## src/rtl/stopwatch_pkg.sv

```systemverilog
// Shared types and constants for the stopwatch: run-state encoding, BCD digit type
// and the per-digit rollover limits (tenths, seconds, tens of seconds, minutes).
package stopwatch_pkg;

    typedef enum logic [1:0] {
        ST_IDLE  = 2'd0,
        ST_RUN   = 2'd1,
        ST_PAUSE = 2'd2
    } sw_state_t;

    typedef logic [3:0] bcd_t;

    localparam bcd_t DIG0_MAX = 4'd9;
    localparam bcd_t DIG1_MAX = 4'd9;
    localparam bcd_t DIG2_MAX = 4'd5;
    localparam bcd_t DIG3_MAX = 4'd9;

endpackage

```

## src/rtl/stopwatch_core_button_debounce.sv

```systemverilog
// Raw button conditioner: 2-FF synchronizer, stability counter and a one-cycle
// press pulse on the accepted rising level. Accepted releases produce no pulse.
module button_debounce #(
    parameter int DEBOUNCE_CYCLES = 1_000_000
) (
    input  logic clock,
    input  logic reset_n,
    input  logic i_btn,
    output logic o_press
);

    localparam int CNT_W = $clog2(DEBOUNCE_CYCLES + 1);
    localparam logic [CNT_W-1:0] CNT_LAST = CNT_W'(DEBOUNCE_CYCLES - 1);

    logic             r_sync1;
    logic             r_sync2;
    logic             r_level;
    logic             r_press;
    logic [CNT_W-1:0] r_cnt;
    logic             w_differs;
    logic             w_accept;

    // r_cnt holds how many earlier cycles the synchronized level has disagreed with r_level
    assign w_differs = (r_sync2 != r_level);
    assign w_accept  = w_differs && (r_cnt == CNT_LAST);

    always_ff @(posedge clock or negedge reset_n) begin
        if (!reset_n) begin
            r_sync1 <= 1'b0;
            r_sync2 <= 1'b0;
            r_level <= 1'b0;
            r_press <= 1'b0;
            r_cnt   <= '0;
        end else begin
            r_sync1 <= i_btn;
            r_sync2 <= r_sync1;
            r_press <= w_accept && r_sync2;
            if (w_accept) begin
                r_level <= r_sync2;
                r_cnt   <= '0;
            end else if (w_differs) begin
                r_cnt <= r_cnt + 1'b1;
            end else begin
                r_cnt <= '0;
            end
        end
    end

    assign o_press = r_press;

endmodule

```

## src/rtl/stopwatch_core.sv

```systemverilog
// Stopwatch time base: debounced start/clear control, prescaled M.SS.t BCD counter.
// Define STOPWATCH_LAP_EN to add the lap-hold display freeze driven by btn_lap.
module stopwatch_core #(
    parameter int CLK_HZ          = 100_000_000,
    parameter int TICK_HZ         = 10,
    parameter int DEBOUNCE_CYCLES = 1_000_000
) (
    input  logic       clock,
    input  logic       reset_n,
    input  logic       btn_start,
    input  logic       btn_clear,
    input  logic       btn_lap,
    output logic [3:0] hex3,
    output logic [3:0] hex2,
    output logic [3:0] hex1,
    output logic [3:0] hex0,
    output logic       running,
    output logic       overflow
);
    import stopwatch_pkg::*;

    // state   | meaning
    // IDLE    | digits zero, stopped
    // RUN     | prescaler advancing, digits count
    // PAUSE   | prescaler and digits frozen, fraction kept

    localparam int TICK_DIV = CLK_HZ / TICK_HZ;
    localparam int PRE_W    = (TICK_DIV > 1) ? $clog2(TICK_DIV) : 1;
    localparam logic [PRE_W-1:0] PRE_TERM = PRE_W'(TICK_DIV - 1);

    sw_state_t        r_state;
    sw_state_t        w_state_nxt;
    logic             r_running;
    logic             r_overflow;
    logic [PRE_W-1:0] r_pre;
    bcd_t             r_dig3, r_dig2, r_dig1, r_dig0;
    logic             w_start, w_clear;
    logic             w_tick;
    logic             w_c0, w_c1, w_c2, w_c3;
    logic [15:0]      w_live;
    logic [15:0]      w_show;

    button_debounce #(.DEBOUNCE_CYCLES(DEBOUNCE_CYCLES)) u_db_start (
        .clock(clock), .reset_n(reset_n), .i_btn(btn_start), .o_press(w_start)
    );
    button_debounce #(.DEBOUNCE_CYCLES(DEBOUNCE_CYCLES)) u_db_clear (
        .clock(clock), .reset_n(reset_n), .i_btn(btn_clear), .o_press(w_clear)
    );

    always_ff @(posedge clock or negedge reset_n) begin
        if (!reset_n) begin
            r_state   <= ST_IDLE;
            r_running <= 1'b0;
        end else begin
            r_state   <= w_state_nxt;
            r_running <= (w_state_nxt == ST_RUN);
        end
    end

    always_comb begin
        w_state_nxt = r_state;
        if (w_clear) begin
            w_state_nxt = ST_IDLE;
        end else if (w_start) begin
            case (r_state)
                ST_IDLE:  w_state_nxt = ST_RUN;
                ST_RUN:   w_state_nxt = ST_PAUSE;
                ST_PAUSE: w_state_nxt = ST_RUN;
                default:  w_state_nxt = ST_IDLE;
            endcase
        end
    end

    assign w_tick = (r_state == ST_RUN) && (r_pre == PRE_TERM);
    assign w_c0   = (r_dig0 == DIG0_MAX);
    assign w_c1   = w_c0 && (r_dig1 == DIG1_MAX);
    assign w_c2   = w_c1 && (r_dig2 == DIG2_MAX);
    assign w_c3   = w_c2 && (r_dig3 == DIG3_MAX);

    // A tick coinciding with a start press still increments; the FSM pauses afterwards
    always_ff @(posedge clock or negedge reset_n) begin
        if (!reset_n) begin
            r_pre      <= '0;
            r_dig3     <= '0;
            r_dig2     <= '0;
            r_dig1     <= '0;
            r_dig0     <= '0;
            r_overflow <= 1'b0;
        end else if (w_clear) begin
            r_pre      <= '0;
            r_dig3     <= '0;
            r_dig2     <= '0;
            r_dig1     <= '0;
            r_dig0     <= '0;
            r_overflow <= 1'b0;
        end else begin
            if (r_state == ST_RUN) begin
                r_pre <= w_tick ? '0 : r_pre + 1'b1;
            end
            if (w_tick) begin
                r_dig0 <= w_c0 ? '0 : r_dig0 + 4'd1;
                if (w_c0) r_dig1 <= w_c1 ? '0 : r_dig1 + 4'd1;
                if (w_c1) r_dig2 <= w_c2 ? '0 : r_dig2 + 4'd1;
                if (w_c2) r_dig3 <= w_c3 ? '0 : r_dig3 + 4'd1;
                if (w_c3) r_overflow <= 1'b1;
            end
        end
    end

    assign w_live = {r_dig3, r_dig2, r_dig1, r_dig0};

`ifdef STOPWATCH_LAP_EN
    logic        w_lap;
    logic        r_lap_hold;
    logic [15:0] r_lap_dig;

    button_debounce #(.DEBOUNCE_CYCLES(DEBOUNCE_CYCLES)) u_db_lap (
        .clock(clock), .reset_n(reset_n), .i_btn(btn_lap), .o_press(w_lap)
    );

    always_ff @(posedge clock or negedge reset_n) begin
        if (!reset_n) begin
            r_lap_hold <= 1'b0;
            r_lap_dig  <= '0;
        end else if (w_clear) begin
            r_lap_hold <= 1'b0;
        end else if (w_lap && (r_state != ST_IDLE)) begin
            r_lap_hold <= !r_lap_hold;
            if (!r_lap_hold) r_lap_dig <= w_live;
        end
    end

    assign w_show = r_lap_hold ? r_lap_dig : w_live;
`else
    logic w_unused_lap;
    assign w_unused_lap = btn_lap;
    assign w_show       = w_live;
`endif

    assign {hex3, hex2, hex1, hex0} = w_show;
    assign running  = r_running;
    assign overflow = r_overflow;

endmodule

```

## config.mk

```make
export PLATFORM = asap7
export DESIGN_NAME = stopwatch_core
export DESIGN_NICKNAME = d
export VERILOG_FILES = /design/src/rtl/stopwatch_pkg.sv /design/src/rtl/stopwatch_core_button_debounce.sv /design/src/rtl/stopwatch_core.sv
export SDC_FILE = /design/constraint.sdc
export NUM_CORES = 1
export LEC_CHECK = 0
export BUFFER_PORTS_ARGS = -buffer_cell BUFx4_ASAP7_75t_R
export CAP_MARGIN = 20
export CORE_AREA = 1 1 14 16.8
export CORNER = BC
export DETAILED_ROUTE_END_ITERATION = 7
export DIE_AREA = 0 0 15 17.8
export MAX_ROUTING_LAYER = M5
export PLACE_DENSITY = 0.53
export REMOVE_ABC_BUFFERS = 1
export SLEW_MARGIN = 10
export SYNTH_ARGS = -nofsm -noshare
export SYNTH_HDL_FRONTEND = slang
export SYNTH_SLANG_ARGS = --single-unit
```

## constraint.sdc

```tcl
# times in ps, capacitances in fF
create_clock -name clock -period 620 [get_ports clock]
set_clock_uncertainty 5 [all_clocks]
set_input_delay 93 -clock clock [delete_from_list [all_inputs] [get_ports clock]]
set_output_delay 93 -clock clock [all_outputs]
set_load 5 [all_outputs]
```

## asap7_excerpts/config.mk

```make
# From asap7/config.mk (excerpt)
# The design's config.mk overrides what is set with ?=.
export DONT_USE_CELLS          = *x1p*_ASAP7* *xp*_ASAP7*
export DONT_USE_CELLS          += SDF* ICG*
export MIN_ROUTING_LAYER       ?= M2
export MIN_CLK_ROUTING_LAYER   ?= M4
export MAX_ROUTING_LAYER       ?= M7
```

## asap7_excerpts/tech.lef

```lef
# From asap7/lef/asap7_tech_1x_201209.lef (excerpt)
LAYER M1
  TYPE ROUTING ;
  DIRECTION VERTICAL ;
  PITCH 0.036 ;
  WIDTH 0.018 ;
END M1
LAYER M2
  TYPE ROUTING ;
  DIRECTION HORIZONTAL ;
  WIDTH 0.018 ;
  PITCH 0.045 0.036 ;
END M2
LAYER M3
  TYPE ROUTING ;
  DIRECTION VERTICAL ;
  PITCH 0.036 ;
  WIDTH 0.018 ;
END M3
LAYER M4
  TYPE ROUTING ;
  DIRECTION HORIZONTAL ;
  PITCH 0.048 ;
  WIDTH 0.024 ;
END M4
LAYER M5
  TYPE ROUTING ;
  DIRECTION VERTICAL ;
  PITCH 0.048 ;
  WIDTH 0.024 ;
END M5
LAYER M6
  TYPE ROUTING ;
  DIRECTION HORIZONTAL ;
  PITCH 0.064 ;
  WIDTH 0.032 ;
END M6
LAYER M7
  TYPE ROUTING ;
  DIRECTION VERTICAL ;
  PITCH 0.064 ;
  WIDTH 0.032 ;
  TYPE ROUTING ;
  DIRECTION VERTICAL ;
END M7
# From asap7/lef/asap7sc7p5t_28_R_1x_220121a.lef (excerpt)
SITE asap7sc7p5t
  CLASS CORE ;
  SIZE 0.054 BY 0.270 ;
END asap7sc7p5t
```

## asap7_excerpts/setRC.tcl

```tcl
# From asap7/setRC.tcl (excerpt)
# Resistance in kohm and capacitance in fF, per um of wire. Final timing uses extracted values instead.
set_layer_rc -layer M2 -resistance 4.62311E-02 -capacitance 1.84542E-01
set_layer_rc -layer M3 -resistance 3.63251E-02 -capacitance 1.53955E-01
set_layer_rc -layer M4 -resistance 2.03083E-02 -capacitance 1.89434E-01
set_layer_rc -layer M5 -resistance 1.93005E-02 -capacitance 1.71593E-01
set_layer_rc -layer M6 -resistance 1.18619E-02 -capacitance 1.76146E-01
set_layer_rc -layer M7 -resistance 1.25311E-02 -capacitance 1.47030E-01
set_wire_rc -signal -resistance 3.23151E-02 -capacitance 1.73323E-01
set_wire_rc -clock -resistance 5.13971E-02 -capacitance 1.44549E-01
```

## asap7_excerpts/cells.lib

```liberty
/* Excerpt of the cell library that the flow read, with its values unchanged. It holds, for a
   selection of cell families, the type with the most total area after synthesis of the first run.
   It also covers part of the worst setup path after layout of the first run. Delay tables are given
   for some arcs of that path, cut to the rows and columns near its slews and loads. Where several
   tables fit an arc's edges, the slowest sets its delay; tables that set no delay on this path are
   left out. Further tables are examples, with their first few index points only. All files have the
   units and conditions of the first. Other cells, attributes and tables are omitted. */
/* asap7/lib/NLDM/asap7sc7p5t_AO_RVT_FF_nldm_211120.lib.gz */
library (asap7sc7p5t_AO_RVT_FF_nldm_211120) {
  delay_model : table_lookup;
  capacitive_load_unit (1,ff);
  leakage_power_unit : "1pW";
  time_unit : "1ps";
  voltage_unit : "1V";
  nom_temperature : 0;
  nom_voltage : 0.77;
  operating_conditions (PVT_0P77V_0C) {
    process : 1;
    temperature : 0;
    voltage : 0.77;
  }
  lu_table_template (delay_template_7x7_x1) {
    variable_1 : input_net_transition;
    variable_2 : total_output_net_capacitance;
  }
  cell (AO21x1_ASAP7_75t_R) {
    area : 0.08748;
    pin (Y) {
      direction : output;
      function : "(A1 * A2) + (B)";
      max_capacitance : 46.08;
      timing () {
        related_pin : "B";
        timing_sense : positive_unate;
        timing_type : combinational;
        when : "(!A1 * A2)";
        cell_fall (delay_template_7x7_x1) {
          index_1 ("5, 10");
          index_2 ("0.72, 1.44, 2.88");
          values ( \
            "14.9859, 17.1689, 20.9613", \
            "16.1007, 18.2854, 22.0666" \
          );
        }
      }
    }
    pin (A1) {
      direction : input;
      capacitance : 0.620008;
      rise_capacitance : 0.620008;
      fall_capacitance : 0.611597;
    }
    pin (A2) {
      direction : input;
      capacitance : 0.634173;
      rise_capacitance : 0.634173;
      fall_capacitance : 0.634001;
    }
    pin (B) {
      direction : input;
      capacitance : 0.634463;
      rise_capacitance : 0.626818;
      fall_capacitance : 0.634463;
    }
  }
}
/* asap7/lib/NLDM/asap7sc7p5t_OA_RVT_FF_nldm_211120.lib.gz */
library (asap7sc7p5t_OA_RVT_FF_nldm_211120) {
  lu_table_template (delay_template_7x7_x1) {
    variable_1 : input_net_transition;
    variable_2 : total_output_net_capacitance;
  }
  cell (OA211x2_ASAP7_75t_R) {
    area : 0.11664;
    pin (Y) {
      direction : output;
      function : "(A1 * B * C) + (A2 * B * C)";
      max_capacitance : 92.16;
      timing () {
        related_pin : "C";
        timing_sense : positive_unate;
        timing_type : combinational;
        when : "(A1 * A2 * B)";
        cell_fall (delay_template_7x7_x1) {
          index_1 ("20, 40");
          index_2 ("1.44, 2.88, 5.76");
          values ( \
            "31.9513, 34.8739, 39.486", \
            "39.046, 41.9706, 46.5695" \
          );
        }
      }
    }
    pin (A1) {
      direction : input;
      capacitance : 0.541166;
      rise_capacitance : 0.536639;
      fall_capacitance : 0.541166;
    }
    pin (A2) {
      direction : input;
      capacitance : 0.570419;
      rise_capacitance : 0.570067;
      fall_capacitance : 0.570419;
    }
    pin (B) {
      direction : input;
      capacitance : 0.437017;
      rise_capacitance : 0.437017;
      fall_capacitance : 0.430291;
    }
    pin (C) {
      direction : input;
      capacitance : 0.447261;
      rise_capacitance : 0.447261;
      fall_capacitance : 0.439142;
    }
  }
}
/* asap7/lib/NLDM/asap7sc7p5t_SIMPLE_RVT_FF_nldm_211120.lib.gz */
library (asap7sc7p5t_SIMPLE_RVT_FF_nldm_250407) {
  lu_table_template (delay_template_7x7) {
    variable_1 : input_net_transition;
    variable_2 : total_output_net_capacitance;
  }
  cell (AND2x2_ASAP7_75t_R) {
    area : 0.08748;
    pin (Y) {
      direction : output;
      function : "(A * B)";
      max_capacitance : 92.16;
      timing () {
        related_pin : "B";
        timing_sense : positive_unate;
        timing_type : combinational;
        cell_fall (delay_template_7x7) {
          index_1 ("40, 80, 160");
          index_2 ("5.76, 11.52, 23.04");
          values ( \
            "29.8863, 36.932, 50.426", \
            "37.0757, 44.2087, 57.7727", \
            "47.404, 54.7516, 68.3536" \
          );
        }
      }
    }
    pin (A) {
      direction : input;
      capacitance : 0.565527;
      rise_capacitance : 0.565527;
      fall_capacitance : 0.554236;
    }
    pin (B) {
      direction : input;
      capacitance : 0.577011;
      rise_capacitance : 0.576139;
      fall_capacitance : 0.577011;
    }
  }
  cell (AND3x1_ASAP7_75t_R) {
    area : 0.08748;
    cell_leakage_power : 64.4823;
    leakage_power () {
      value : 64.4823;
    }
    pin (Y) {
      direction : output;
      function : "(A * B * C)";
      max_capacitance : 46.08;
    }
    pin (A) {
      direction : input;
      capacitance : 0.653322;
      rise_capacitance : 0.652422;
      fall_capacitance : 0.653322;
    }
    pin (B) {
      direction : input;
      capacitance : 0.612447;
      rise_capacitance : 0.612447;
      fall_capacitance : 0.601276;
    }
    pin (C) {
      direction : input;
      capacitance : 0.645417;
      rise_capacitance : 0.645417;
      fall_capacitance : 0.633478;
    }
  }
  cell (NAND2x1_ASAP7_75t_R) {
    area : 0.08748;
    cell_leakage_power : 73.0228;
    leakage_power () {
      value : 73.0228;
    }
    pin (Y) {
      direction : output;
      function : "(!A) + (!B)";
      max_capacitance : 46.08;
    }
    pin (A) {
      direction : input;
      capacitance : 1.07898;
      rise_capacitance : 1.07898;
      fall_capacitance : 1.04531;
    }
    pin (B) {
      direction : input;
      capacitance : 1.08055;
      rise_capacitance : 1.07894;
      fall_capacitance : 1.08055;
    }
  }
  cell (OR3x1_ASAP7_75t_R) {
    area : 0.08748;
    cell_leakage_power : 72.8067;
    leakage_power () {
      value : 72.8067;
    }
    pin (Y) {
      direction : output;
      function : "(A) + (B) + (C)";
      max_capacitance : 46.08;
    }
    pin (A) {
      direction : input;
      capacitance : 0.653695;
      rise_capacitance : 0.653695;
      fall_capacitance : 0.652467;
    }
    pin (B) {
      direction : input;
      capacitance : 0.613187;
      rise_capacitance : 0.60146;
      fall_capacitance : 0.613187;
    }
    pin (C) {
      direction : input;
      capacitance : 0.646268;
      rise_capacitance : 0.633163;
      fall_capacitance : 0.646268;
    }
  }
  cell (OR5x1_ASAP7_75t_R) {
    area : 0.11664;
    pin (Y) {
      direction : output;
      function : "(A) + (B) + (C) + (D) + (E)";
      max_capacitance : 46.08;
      timing () {
        related_pin : "A";
        timing_sense : positive_unate;
        timing_type : combinational;
        cell_fall (delay_template_7x7) {
          index_1 ("10, 20, 40");
          index_2 ("2.88, 5.76");
          values ( \
            "34.1527, 42.6577", \
            "36.6507, 45.1517", \
            "41.723, 50.2192" \
          );
        }
      }
    }
    pin (A) {
      direction : input;
      capacitance : 0.56734;
      rise_capacitance : 0.56734;
      fall_capacitance : 0.565436;
    }
    pin (B) {
      direction : input;
      capacitance : 0.522478;
      rise_capacitance : 0.511084;
      fall_capacitance : 0.522478;
    }
    pin (C) {
      direction : input;
      capacitance : 0.520474;
      rise_capacitance : 0.508527;
      fall_capacitance : 0.520474;
    }
    pin (D) {
      direction : input;
      capacitance : 0.52088;
      rise_capacitance : 0.508005;
      fall_capacitance : 0.52088;
    }
    pin (E) {
      direction : input;
      capacitance : 0.561649;
      rise_capacitance : 0.547954;
      fall_capacitance : 0.561649;
    }
  }
}
/* asap7/lib/NLDM/asap7sc7p5t_SEQ_RVT_FF_nldm_220123.lib */
library (asap7sc7p5t_SEQ_RVT_FF_nldm_220123) {
  lu_table_template (delay_template_7x7) {
    variable_1 : input_net_transition;
    variable_2 : total_output_net_capacitance;
  }
  power_lut_template (passive_power_template_7x1) {
    variable_1 : input_transition_time;
  }
  cell (DFFASRHQNx1_ASAP7_75t_R) {
    area : 0.37908;
    leakage_power () {
      value : 190.671;
    }
    pin (QN) {
      direction : output;
      function : "IQN";
      max_capacitance : 46.08;
      timing () {
        related_pin : "CLK";
        timing_sense : non_unate;
        timing_type : rising_edge;
        cell_fall (delay_template_7x7) {
          index_1 ("10, 20");
          index_2 ("2.88, 5.76");
          values ( \
            "48.2945, 57.9249", \
            "51.0991, 60.73" \
          );
        }
      }
    }
    pin (CLK) {
      direction : input;
      capacitance : 0.503152;
      rise_capacitance : 0.503152;
      fall_capacitance : 0.502958;
      internal_power () {
        when : "(!D * !RESETN * !SETN * !QN)";
        rise_power (passive_power_template_7x1) {
          index_1 ("5, 10, 20");
          values ( \
            "0.3345, 0.32966, 0.324972" \
          );
        }
      }
    }
    pin (D) {
      direction : input;
      capacitance : 0.623429;
      rise_capacitance : 0.623429;
      fall_capacitance : 0.620511;
    }
    pin (RESETN) {
      direction : input;
      capacitance : 0.802909;
      rise_capacitance : 0.802909;
      fall_capacitance : 0.800303;
    }
    pin (SETN) {
      direction : input;
      capacitance : 1.16446;
      rise_capacitance : 1.16211;
      fall_capacitance : 1.16446;
    }
    ff (IQN,IQNN) {
      clear : "!SETN";
      clocked_on : "CLK";
      next_state : "!D";
      preset : "!RESETN";
    }
  }
}
```

Yosys cells after proc, flatten, opt, wreduce, memory -nomap -nowiden
Cells that the tools add are included.
{"block": "totals", "reg_bits": 92, "input_bits": 5, "out_inout_bits": 18}
{"block": "classes", "addsub": 7, "n_eq_ne": 12, "n_mux": 28, "reduce_logical": 20}
{"op": "2-to-1 mux 20 bit", "n": 4}
{"op": "2-to-1 mux 24 bit", "n": 3}
{"op": "2-to-1 mux 4 bit", "n": 15}
{"op": "adder 20 x 1 -> 20 bit (second input constant)", "n": 2}
{"op": "equality test 20 bit (second input constant)", "n": 2}
{"op": "adder 24 x 1 -> 24 bit (second input constant)", "n": 1}
{"op": "equality test 24 bit (second input constant)", "n": 1}
{"op": "adder 4 x 1 -> 4 bit (second input constant)", "n": 4}
{"op": "equality test 4 bit (second input constant)", "n": 3}
{"op": "nonzero test 2 bit", "n": 6}
{"op": "logical AND 1 bit", "n": 8}
{"op": "AND reduction 2 bit", "n": 4}
{"op": "equality test 2 x 1 -> 1 bit (second input constant)", "n": 2}
{"op": "equality test 4 x 3 -> 1 bit (second input constant)", "n": 1}
{"op": "2-to-1 mux 2 bit", "n": 2}
{"op": "one-hot mux 2 bit (2 select lines)", "n": 1}
{"op": "2-to-1 mux 1 bit", "n": 3}
{"op": "equality test 2 bit (second input constant)", "n": 1}
{"op": "logical NOT 2 bit", "n": 1}
{"op": "inequality test 1 bit", "n": 2}
{"op": "OR reduction 2 bit", "n": 1}

Longest topological paths before layout
Gate-level depths: netlist of the first run.
{"block": "depth", "ltp_word": 8, "mapped_depth": 8, "depth_no_buf": 6}

By module
A second synthesis of the first run with hierarchy kept.
{"block": "hier_totals", "hier_cells": 478, "area_unflattened_um2": 72.579}
{"mod": "stopwatch_core", "instances": 1, "cells_per_inst": 268, "area_each_um2": 38.433, "seq_area_each_um2": 16.680}
{"mod": "button_debounce", "instances": 2, "cells_per_inst": 105, "area_each_um2": 17.073, "seq_area_each_um2": 9.098}

Worst setup path after synthesis of the first run
Ideal clock, no wire load.
{"block": "synth_timing", "kind": "register to register", "from": "register r_pre[0]", "to": "register r_dig3[3], in the netlist hex3[3]", "arrival_ps": 240.4, "required_ps": 600.5, "slack_ps": 360.1, "path_stages_with_launch": 8, "path_buffers": 1, "synth_period_minus_slack_ps": 259.9, "path_cell_list": "DFFASRHQNx1 -> OR5x1 -> OR3x2 -> OR5x1 -> BUFx6f -> OAI21x1 -> AND5x1 -> OR3x2"}
{"block": "synth_via", "elab_chain_cells": 4}
{"element": "start: declaration", "line": "stopwatch_core.sv:35", "source": "logic [PRE_W-1:0] r_pre;"}
{"element": "start signal: assignment", "line": "stopwatch_core.sv:98", "source": "r_pre <= w_tick ? '0 : r_pre + 1'b1;"}
{"element": "equality test 24 bit", "line": "stopwatch_core.sv:74", "source": "assign w_tick = (r_state == ST_RUN) && (r_pre == PRE_TERM);"}
{"element": "logical AND 1 bit", "line": "stopwatch_core.sv:74"}
{"element": "nonzero test 2 bit (no source line)"}
{"element": "AND reduction 2 bit (no source line)"}
{"element": "end signal: assignment", "line": "stopwatch_core.sv:104", "source": "if (w_c2) r_dig3 <= w_c3 ? '0 : r_dig3 + 4'd1;"}
{"element": "end: declaration", "line": "stopwatch_core.sv:36", "source": "bcd_t r_dig3, r_dig2, r_dig1, r_dig0;"}
Every way passes these cells.
A chain may end at the register's enable or synchronous reset.

Final worst setup path of the first run
{"block": "layout_timing", "from": "register r_pre[0]", "to": "register r_pre[20]"}
{"block": "layout_via", "elab_chain_cells": 5}
{"element": "parallel branches: the longest is 2 deep, another holds adder 24 x 1 -> 24 bit"}
{"element": "2-to-1 mux 24 bit *", "line": "stopwatch_core.sv:98"}
{"element": "2-to-1 mux 24 bit *", "line": "stopwatch_core.sv:97", "source": "if (r_state == ST_RUN) begin"}
{"element": "2-to-1 mux 24 bit *", "line": "stopwatch_core.sv:89", "source": "end else if (w_clear) begin"}
Mark *: on every way between the ends. The select of a mux whose other input is x is not followed.

Use of the excerpt's cells after synthesis of the first run
{"cell_type": "DFFASRHQNx1", "n": 92, "total_area_um2": 34.875}
{"cell_type": "NAND2x1", "n": 53, "total_area_um2": 4.636}
{"cell_type": "AND3x1", "n": 49, "total_area_um2": 4.287}
{"cell_type": "OR3x1", "n": 39, "total_area_um2": 3.412}
{"cell_type": "AND2x2", "n": 28, "total_area_um2": 2.449}
{"cell_type": "OR5x1", "n": 15, "total_area_um2": 1.750}
{"cell_type": "AO21x1", "n": 10, "total_area_um2": 0.875}
{"cell_type": "OA211x2", "n": 4, "total_area_um2": 0.467}
{"cell_type": "other types (22)", "n": 177, "total_area_um2": 16.432}
{"cell_type": "total", "n": 467, "total_area_um2": 69.182}

Slew, load and delay along the final worst setup path of the first run
With extracted wires. A load is pins plus wire; the timer also models wire resistance, so a delay can differ from the table's value at that load.
{"block": "layout_path_start", "kind": "register to register", "launch_clock_arrival_ps": 47.9}
{"cell_type": "DFFASRHQNx1", "pins": "CLK -> QN", "edge_in_out": "rise -> fall", "wire_delay_in_ps": 0.0, "in_slew_ps": 18.9, "output_load_fF": 4.54, "cell_delay_ps": 56.1}
{"cell_type": "OR5x1", "pins": "A -> Y", "edge_in_out": "fall -> fall", "wire_delay_in_ps": 0.5, "in_slew_ps": 36.9, "output_load_fF": 4.12, "cell_delay_ps": 44.3}
{"cell_type": "OR3x2", "pins": "C -> Y", "edge_in_out": "fall -> fall", "wire_delay_in_ps": 0.5, "in_slew_ps": 30.4, "output_load_fF": 4.03, "cell_delay_ps": 33.2}
{"cell_type": "OR5x1", "pins": "B -> Y", "edge_in_out": "fall -> fall", "wire_delay_in_ps": 0.4, "in_slew_ps": 18.0, "output_load_fF": 12.59, "cell_delay_ps": 62.2}
{"cell_type": "AND2x2", "pins": "B -> Y", "edge_in_out": "fall -> fall", "wire_delay_in_ps": 3.1, "in_slew_ps": 74.8, "output_load_fF": 7.69, "cell_delay_ps": 37.6}
{"cell_type": "OA211x2", "pins": "C -> Y", "edge_in_out": "fall -> fall", "wire_delay_in_ps": 2.0, "in_slew_ps": 26.6, "output_load_fF": 0.78, "cell_delay_ps": 33.0}
{"cell_type": "AO21x1", "pins": "B -> Y", "edge_in_out": "fall -> fall", "wire_delay_in_ps": 0.1, "in_slew_ps": 9.5, "output_load_fF": 0.72, "cell_delay_ps": 16.0}
{"block": "layout_capture", "arrival_ps": 336.9, "required_ps": 660.1, "slack_ps": 323.2}

==> impl_results.md, run 1 <==
* Crit path to: r_pre[20]
* Power Total at approximately 0.27 mW
* Synthesis-to-layout area growth at 14.5%
* Post-DP HPWL at ~800 µm
* Arrival @ worst endpoint at 337 ps
* DRT Pass-1 Iters at 2
* Total power density per cell area at ~3400 mW/mm²
* FF-to-FF End: r_pre[20]
* Via Count at around 4,500
* Number of inserted diodes at 0
* Syn Area/Cell at between 0.1 and 0.15 µm²
* Total gr overflow at 0
* Global-route wire length before repair at just under 2000 µm
* CTS Buf Count at 9
* WL M3 at around 600 µm
* Reg2reg setup slack at approximately 320 ps
* Largest net degree at the start of global routing at 93
* Status: complete, no violations
* Worst Setup SP: r_pre[0]
* Initial core utilization at about a third
* Setup Total Neg Slack at 0 ps
* CTS tree: done
* Placed inst area at between 70 and 80 µm²
* Cts hold-fix bufs at 0
* Worst rel slew slack at 43.5%
* Nets@finish at roughly 580
* RSZ-0062 raised after global routing: no
* Flops & latches, synth at between 90 and 100
* Layout cell share with drive strength beyond 1 at about a fifth
* Critical path startpoint category: flop
* Class of the worst hold path: flop to flop
* Die H at 17.8 µm
* Top cells by area, synth: DFFASRHQNx1 (50%), NAND2x1 (6.7%), AND3x1 (6.2%), OR3x1 (4.9%), OR4x1 (3.7%)
* Final WL at about 1200 µm
* Worst EP required at between 600 and 700 ps
* DIE AREA at ~270 µm²
* Post-CTS Setup Inserts at 0
* Cell count after synthesis at roughly 470
* Wire length on M4 at approximately 53 µm
* Die width at about 15 µm
* Maximum net fanout on the critical path at 13
* Hold Vio Cnt, Final at 0
* Core area at approximately 200 µm²
* Vias in the first global route at 4,261
* Vias per cell at around 6.4
* DRT M2 WL at 477 µm
* Count of input and output buffers at 21
* CTS sink count at between 90 and 100
* DR iter-0 viols at 156
* WL/cell at between 1.5 and 2 µm
* Count of final max-slew check failures at 0
* Period utilization at 47.9%
* R2r startpoint: r_pre[0]
* Routability Congestion at 0.585
* Post-CTS sizing at 0
* Crit path capture type: flop
* Share of the synthesized area in the top cell type at approximately half
* Sequential share of the synthesized area at 50.4%
* Worst Reg2Reg Path Length in Cells at 6
* Remaining antenna violation count after routing at 0
* Crit path time final at just under 300 ps
* WS Path Type: flop to flop
* Filler cell count in the final layout at approximately 1,000
* Post-Syn Area at 69.2 µm²
* Leakage at ~36 nW
* DRC at 0
* Maximum root-to-sink buffer count at 2
* Skew-Pair Late Insertion Delay at between 40 and 50 ps
* All-Layer GR Usage at slightly above 7%
* Root Driver: BUFx4
* Leading area contributor after synthesis: DFFASRHQNx1
* Final Setup Violations at 0
* F_max at around 3.4 GHz
* Peak supply drop at ~1000 µV
* Synth cell types at 30
* H-tree lvl count at 3
* Least-Margin Pin Slew at 181 ps
* MaxCap Viol Count at 0
* Yosys warning total at 1
* Clock-pin slew on the worst setup and hold paths at roughly 19 ps
* Site Rows at a little under 60
* Finished layout cell area at between 70 and 80 µm²
* I/O pins at 23
## cells in the mapped netlist, drive strengths merged
master / number
AO21: 11
AOI21: 3
DFFASRHQN: 92
AND5: 4
XOR2: 13
OA21: 7
AND3: 50
TIEHI: 1
OAI21: 13
AND4: 8
OR5: 15
AO22: 1
NAND2: 53
OA211: 4
OR3: 41
INV: 44
BUF: 14
NOR2: 11
XNOR2: 8
OA31: 1
OR4: 25
AND2: 28
AO32: 2
OR2: 18
## worst max-delay path: stages, from the launching register on
cell and delay (ps):
DFFASRHQNx1 56, OR5x1 44, OR3x2 33, OR5x1 62, AND2x2 38, OA211x2 33, AO21x1 16
## state kept, by name (all words and copies together), names as in the netlist
register / cells
r_pre: 24
u_db_clear.r_cnt: 20
u_db_start.r_cnt: 20
hex0: 4
hex1: 4
hex2: 4
hex3: 4
r_state: 2
overflow: 1
running: 1
u_db_clear.o_press: 1
u_db_clear.r_level: 1
u_db_clear.r_sync1: 1
u_db_clear.r_sync2: 1
u_db_start.o_press: 1
u_db_start.r_level: 1
u_db_start.r_sync1: 1
u_db_start.r_sync2: 1
## how the worst min path moves through the flow
stage	to	depth (start not counted)	slack, ps	from
after CTS	u_db_clear.r_sync2	1	26	u_db_clear.r_sync1
after detailed placement	u_db_clear.r_sync2	1	26	u_db_clear.r_sync1
after global routing	u_db_clear.r_sync2	1	27	u_db_clear.r_sync1
after floorplan	u_db_clear.r_sync2	1	26	u_db_clear.r_sync1
final	u_db_clear.r_sync2	1	26	u_db_clear.r_sync1
after global placement	u_db_clear.r_sync2	1	26	u_db_clear.r_sync1
## kinds of logic (layout without fill, tap and decap cells)
group	Yosys count	in the layout	share of synthesized area [%]
compound gates	42	42	6.66
other cells	1	92	0.0632
xor+xnor	21	21	4.87
simple gates	253	253	33.6
flops	92	92	50.4
buf+inv	58	82	4.45
## per-stage QoR
step | worst slack [ps] | hold slack [ps] | instances | utilization [%]
after floorplan | 338 | 25.8 | 544 | -
after CTS | 322 | 26.1 | 698 | 39.0
after global routing | 314 | 27.1 | 698 | 39.0
final | 323 | 26.0 | 698 | 39.0
after detailed placement | 326 | 26.1 | 682 | 38.2
after global placement | 328 | 26.0 | 682 | 38.2
## final cells by class
type                       count  area (µm²)  share of cell area, %
clock buffer                  13        1.31                   1.66
clock inverter                 3       0.262                  0.331
inverter                      44        1.92                   2.43
multi-input combinational    316        31.2                   39.4
sequential                    92        34.9                   44.0
tap                          116        3.38                   4.27
tie                           92        4.02                   5.08
timing repair buffer          22        2.23                   2.82
## where the power goes
| part | switching [mW] | internal [mW] | leakage (nW) |
|---|---|---|---|
| sequential | 0.00205 | 0.126 | 9.25 |
| clock | 0.0753 | 0.0511 | 1.16 |
| combinational | 0.0122 | 0.00364 | 25.4 |
## routing by layer
metal | vias up | share of wire (%) | global-route usage (%)
M7 | - | 0 | -
M6 | 0 | 0 | -
M5 | 0 | 2.0 | 1.80
M4 | 27 | 4.5 | 1.29
M3 | 149 | 53 | 11.4
M2 | 2571 | 41 | 12.3
M1 | 1739 | - | -
## cell usage in the layout, fill, tap and decap left out, types with 11 or more instances in the layout
master	n
DFFASRHQNx1	92
TIEHIx1	92
NAND2x1	53
AND3x1	49
INVx1	44
OR3x1	39
BUFx4	30
AND2x2	28
OR4x1	25
OR2x2	18
OR5x1	15
XOR2x2	13
OAI21x1	13
NOR2x1	11
Note: power is estimated with default switching activity, not from simulation.
==> run 2: changes to the inputs <==
- PLACE_DENSITY: 0.53 -> 0.55
- clock period: 620 -> 250 ps (I/O delays scaled with it)
==> run 2 against run 1 <==
Against the previous run: register-to-register slack got worse by 320 ps; total power grew to 2.7 times the previous value; fmax is 21% higher; highest routed layer unchanged; sequential share of layout area shrank 2.7 points; combinational power grew to 3.0 times the previous value; clock power rose to 2.9 times the previous value; critical path depth is the same; routed wire length rose by 7.1%; first-iteration DRC count decreased by 17%; die area is the same.
==> impl_results.md, run 2 (synthesized netlist as in run 1, its figures left out) <==
* Least-Margin Pin Slew at 136 ps (-45.0 ps)
* Worst EP required at 280 ps (-380 ps)
* Final Setup Violations at 0 (unchanged)
* Synthesis-to-layout area growth at 21.8%
* Total power density per cell area at 8620 mW/mm² (+150%)
* Via Count at 4,763 (+6.2%)
* Filler cell count in the final layout at 1,019 (-2.3%)
* Crit-path cells: OR5x1 -> OR4x1 -> OR5x1 -> OR2x2 -> XOR2x2 -> AND2x2
* Register bank with the most flops: r_pre
* Class of the worst hold path: primary input to asynchronous set/reset pin
* Die width at 15 µm (unchanged)
* Maximum net fanout on the critical path at 5 (-8)
* Largest net degree at the start of global routing at 69 (-26%)
* All-Layer GR Usage at 7.75% (+0.58 points)
* Final WL at 1250 µm (+7.1%)
* Crit-path most repeated cell: OR5x1
* Nets@finish at 634 (+8.9%)
* Hold Vio Cnt, Final at 0 (unchanged)
* CTS Buf Count at 9 (unchanged)
* Maximum root-to-sink buffer count at 2 (unchanged)
* Status: complete, no violations
* Count of input and output buffers at 21 (unchanged)
* Core area at 203 µm² (unchanged)
* Crit path time final at 245 ps (-51.4 ps)
* Total gr overflow at 0 (unchanged)
* Register area at 34.9 µm² (unchanged)
* CTS sink count at 92 (unchanged)
* Remaining antenna violation count after routing at 0 (unchanged)
* Initial core utilization at 34.1% (unchanged)
* DIE AREA at 267 µm² (unchanged)
* Pre-CTS setup slack at -3.35 ps (-329 ps)
* Fin cells at 750 (+7.4%)
* Number of inserted diodes at 0 (unchanged)
* Routability Congestion at 0.585 (about the same)
* Vias per cell at 6.35 (-1.2%)
* WL/cell at 1.67 µm (-0.34%)
* Setup ws final at 4.69 ps (-319 ps)
* DRT Pass-1 Iters at 4 (+2)
* Most frequent cells in the layout: DFFASRHQNx1 (92), TIEHIx1 (92), NAND2x1 (53)
* H-tree lvl count at 3 (unchanged)
* Count of final max-slew check failures at 0 (unchanged)
* Number of flip-flops in the largest register at 24 (unchanged)
* Worst rel slew slack at 57.5% (+14 points)
* Period utilization at 98.1% (+50 points)
* RSZ-0062 raised after global routing: yes
* Crit path capture type: flop
* Layout cell share with drive strength beyond 1 at 27.3% (+6.5 points)
* Crit path largest cell delay at 51 ps (-11 ps)
* DRC at 0 (unchanged)
* Peak supply drop at 3060 µV (+190%)
* Post-DP HPWL at 891 µm (+12%)
* Root Driver: BUFx4
* Vias in the first global route at 4,557 (+6.9%)
* Placed instance count at 726 (+6.5%)
* Post-CTS sizing at 0 (unchanged)
* WHS at 4.09 ps (-21.9 ps)
* WS Path Type: flop to flop
* Leakage at 43.8 nW (+22%)
* Critical Path Slowest Stage Cell: DFFASRHQNx1
* DR iter-0 viols at 129 (-17%)
* Die H at 17.8 µm (unchanged)
* Regs by FF count: r_pre x24, u_db_clear.r_cnt x20, u_db_start.r_cnt x20
* Critical path startpoint category: flop
* Skew-Pair Late Insertion Delay at 49 ps (about the same)
* MaxCap Viol Count at 0 (unchanged)
* CTS tree: done
* Multi-input logic area at 31.2 µm² (unchanged)
* I/O pins at 23 (unchanged)
* Clock-pin slew on the worst setup and hold paths at 21 ps (+2 ps)
* Global-route wire length before repair at 2120 µm (+8.1%)
* Arrival @ worst endpoint at 276 ps (-61 ps)
* F_max at 4.08 GHz (+21%)
* Site Rows at 58 (unchanged)
[run 2: cell count changes in the layout (fill, tap and decap cells not counted)]
cell,before,now
BUFx12,0,1
BUFx8,1,3
INVx3,0,1
BUFx3,1,45
INVx4,3,0
INVx5,0,1
BUFx6f,0,4
BUFx2,3,5
[run 2: metrics by stage]
| stage | total power, mW | utilization (%) | setup TNS (ps) | cell area (µm²) |
|---|---|---|---|---|
| floorplan | 0.352 | - | -214 | 72.0 |
| global placement | 0.371 | 40.3 | -1.94 | 81.7 |
| detailed placement | 0.372 | 40.3 | -5.23 | 81.7 |
| CTS | 0.736 | 41.4 | 0 | 84.0 |
| global route | 0.756 | 41.5 | -1.42 | 84.3 |
| finish | 0.726 | 41.5 | 0 | 84.3 |
[run 2: worst paths after layout]
| path | cells past startpoint | slack, ps | to | startpoint |
|---|---|---|---|---|
| min | 1 | 4 | r_pre[12] | reset_n |
| max | 6 | 5 | u_db_clear.r_cnt[19] | u_db_clear.r_cnt[2] |
| max in group asynchronous | 2 | 166 | u_db_start.r_level | reset_n |
| min reg2reg | 1 | 25 | u_db_clear.r_sync2 | u_db_clear.r_sync1 |
| max reg2reg | 6 | 5 | u_db_clear.r_cnt[19] | u_db_clear.r_cnt[2] |
| min in group clock | 3 | 10 | u_db_start.r_sync1 | btn_start |
[run 2: what timing repair did]
item	in CTS	in global routing
cloned	0	0
setup buffers	1	3
hold buffers	4	0
hold endpoints to repair	2	0
pin swaps	0	3
setup endpoints to repair	5	5
[run 2: power by group]
part	internal (mW)	switching, mW	total [mW]
registers	0.312	0.00300	0.315
clock network	0.177	0.186	0.363
logic	0.0143	0.0341	0.0484
[run 2: cell type report]
class                   count  area share (%)
clock buffers              14            2.08
clock inverters             2           0.208
inverters                  44            2.28
multi-input cells         316            37.0
flip-flops and latches     92            41.4
well taps                 116            4.01
tie cells                  92            4.78
repair buffers             74            8.25
[run 2: critical path, delay by kind of cell, from the launching register on]
family / cells / cell delay (ps)
DFF: 1 / 51
and+or+nand+nor: 5 / 152
xor gates and xnor gates: 1 / 24
[run 2: metal layers]
layer  vias to the layer above  wire length [µm]  track usage [%]
M1                        1843                 -                -
M2                        2724               495             13.0
M3                         173               673             13.0
M4                          23                61             1.13
M5                           0                24             1.78
M6                           0                 0                -
M7                           -                 0                -
==> run 3: changes to the inputs <==
- CELL_PAD_IN_SITES_DETAIL_PLACEMENT: not set -> 0
- CELL_PAD_IN_SITES_GLOBAL_PLACEMENT: not set -> 1
- PLACE_DENSITY: 0.55 -> 0.63
==> run 3 against run 2 <==
Against the previous run: first-iteration DRC count fell by 26%; die area did not move; setup slack got worse by 2.4 ps; sequential power barely moved; cell count rose by 0.53%; total power fell by 2.9%; combinational power rose by 5.0%; count of clock-buffer cells in the layout fell by 2; critical path type unchanged; largest power group unchanged.
==> impl_results.md, run 3 (synthesized netlist as in run 1, its figures left out) <==
* Status: complete, no violations
* Initial core utilization at 34.1% (unchanged)
* Worst Reg2Reg Path Length in Cells at 7 (+1)
* Register bank with the most flops: r_pre
* Total gr overflow at 0 (unchanged)
* Register area at 34.9 µm² (unchanged)
* WHS at 2.20 ps (-1.89 ps)
* Placed inst area at 82.1 µm² (+0.43%)
* Worst Setup SP: r_pre[4]
* Count of input and output buffers at 21 (unchanged)
* Critical path startpoint category: flop
* DRC at 0 (unchanged)
* Vias in the first global route at 4,571 (+0.31%)
* Core area at 203 µm² (unchanged)
* All-Layer GR Usage at 7.78% (+0.027 points)
* Power Total at 0.705 mW (-2.9%)
* RSZ-0062 raised after global routing: yes
* Maximum net fanout on the critical path at 11 (+6)
* DRT Pass-1 Iters at 4 (unchanged)
* Crit path capture type: flop
* Post-DP HPWL at 923 µm (+3.5%)
* Period utilization at 99.1% (+0.95 points)
* Peak supply drop at 3240 µV (+5.9%)
* Arrival @ worst endpoint at 279 ps (+3 ps)
* Nets@finish at 639 (+0.79%)
* Final WL at 1280 µm (+2.0%)
* Count of final max-slew check failures at 0 (unchanged)
* MaxCap Viol Count at 0 (unchanged)
* FF-to-FF End: hex3[0]
* Total power density per cell area at 8350 mW/mm² (-3.2%)
* Filler cell count in the final layout at 1,033 (+1.4%)
* I/O pins at 23 (unchanged)
* Remaining antenna violation count after routing at 0 (unchanged)
* WS Path Type: flop to flop
* Wire length on M4 at 53 µm (-13%)
* Pre-CTS setup slack at -4.59 ps (-1.24 ps)
* Vias per cell at 6.28 (-1.1%)
* Hold Vio Cnt, Final at 0 (unchanged)
* DRT M2 WL at 510 µm (+3.0%)
* Maximum root-to-sink buffer count at 2 (unchanged)
* WL M3 at 692 µm (+2.8%)
* F_max at 4.04 GHz (-0.96%)
* Uppermost routed layer: M5
* Synthesis-to-layout area growth at 22.1%
* Via Count at 4,734 (-0.61%)
* Leakage at 44.3 nW (+1.0%)
* Class of the worst hold path: primary input to asynchronous set/reset pin
* H-tree lvl count at 3 (unchanged)
* Layout cell share with drive strength beyond 1 at 28.1% (+0.77 points)
* Die H at 17.8 µm (unchanged)
* Setup ws final at 2.30 ps (-2.39 ps)
* Crit path time final at 248 ps (+2.39 ps)
* Global-route wire length before repair at 2120 µm (+0.33%)
* Worst rel slew slack at 68.6% (+11 points)
* CTS sink count at 92 (unchanged)
* CTS Buf Count at 9 (unchanged)
* Number of inserted diodes at 0 (unchanged)
* Routability Congestion at 0.597 (+2.0%)
* Reg2reg setup slack at 2 ps (-2 ps)
* Worst EP required at 281 ps (about the same)
* Root Driver: BUFx4
* Finished layout cell area at 84.5 µm² (+0.26%)
* Most frequent cells in the layout: DFFASRHQNx1 (92), TIEHIx1 (92), NAND2x1 (53)
* Largest net degree at the start of global routing at 46 (-33%)
* Site Rows at 58 (unchanged)
* Final Setup Violations at 0 (unchanged)
* DR iter-0 viols at 96 (-26%)
* WL/cell at 1.70 µm (+1.5%)
* Skew-Pair Late Insertion Delay at 49 ps (about the same)
* CTS tree: done
* Least-Margin Pin Slew at 100 ps (-35.5 ps)
* Clock-pin slew on the worst setup and hold paths at 20 ps (about the same)
* Number of flip-flops in the largest register at 24 (unchanged)
* Multi-input logic area at 31.2 µm² (about the same)
* DIE AREA at 267 µm² (unchanged)
* Regs by FF count: r_pre x24, u_db_clear.r_cnt x20, u_db_start.r_cnt x20
* Die width at 15 µm (unchanged)
* R2r startpoint: r_pre[4]
[run 3: power breakdown]
part           switching (mW)  internal (mW)  total, mW
Combinational          0.0349         0.0159     0.0508
Clock                   0.188          0.152      0.340
Sequential            0.00254          0.312      0.314
Total                   0.226          0.479      0.705
[run 3: cell type report]
class / count / share of cell area (%)
Sequential cell: 92 / 41.3
Timing Repair Buffer: 79 / 8.73
Multi-Input combinational cell: 316 / 36.9
Tap cell: 116 / 4.00
Inverter: 44 / 2.28
Clock inverter: 3 / 0.276
Tie cell: 92 / 4.76
Clock buffer: 12 / 1.73
[run 3: worst max path at each step]
| stage | end | slack, ps |
|---|---|---|
| floorplan | r_pre[23] | -32 |
| global placement | r_pre[23] | -4 |
| detailed placement | r_pre[23] | -5 |
| CTS | hex3[0] | 2 |
| global route | r_pre[23] | -2 |
| finish | hex3[0] | 2 |
[run 3: layer usage]
metal | up-vias | global-route usage [%]
M5 | 0 | 1.61
M7 | - | -
M1 | 1852 | -
M2 | 2721 | 12.9
M3 | 136 | 13.1
M6 | 0 | -
M4 | 25 | 1.37
[run 3: critical path, cell delays in order, from the launching register on]
cell and delay [ps]:
DFFASRHQNx1 45, OR5x1 43, OR3x2 28, OR5x1 32
BUFx6f 18, OA21x2 25, XNOR2x2 23, AND2x2 14
[run 3: metrics by stage]
| stage | util (%) | setup TNS, ps | cells |
|---|---|---|---|
| floorplan | - | -214 | 544 |
| global placement | 40.4 | -7.78 | 730 |
| detailed placement | 40.4 | -12.3 | 730 |
| CTS | 41.5 | 0 | 751 |
| global route | 41.6 | -4.18 | 754 |
| finish | 41.6 | 0 | 754 |
[run 3: timing repair]
item / in CTS / in global routing
pin swaps: 2 / 8
gates resized for setup: 1 / 1
hold buffers: 5 / 0
endpoints found under the setup margin: 11 / 11
setup buffers: 1 / 3
endpoints found under the hold margin: 36 / 0
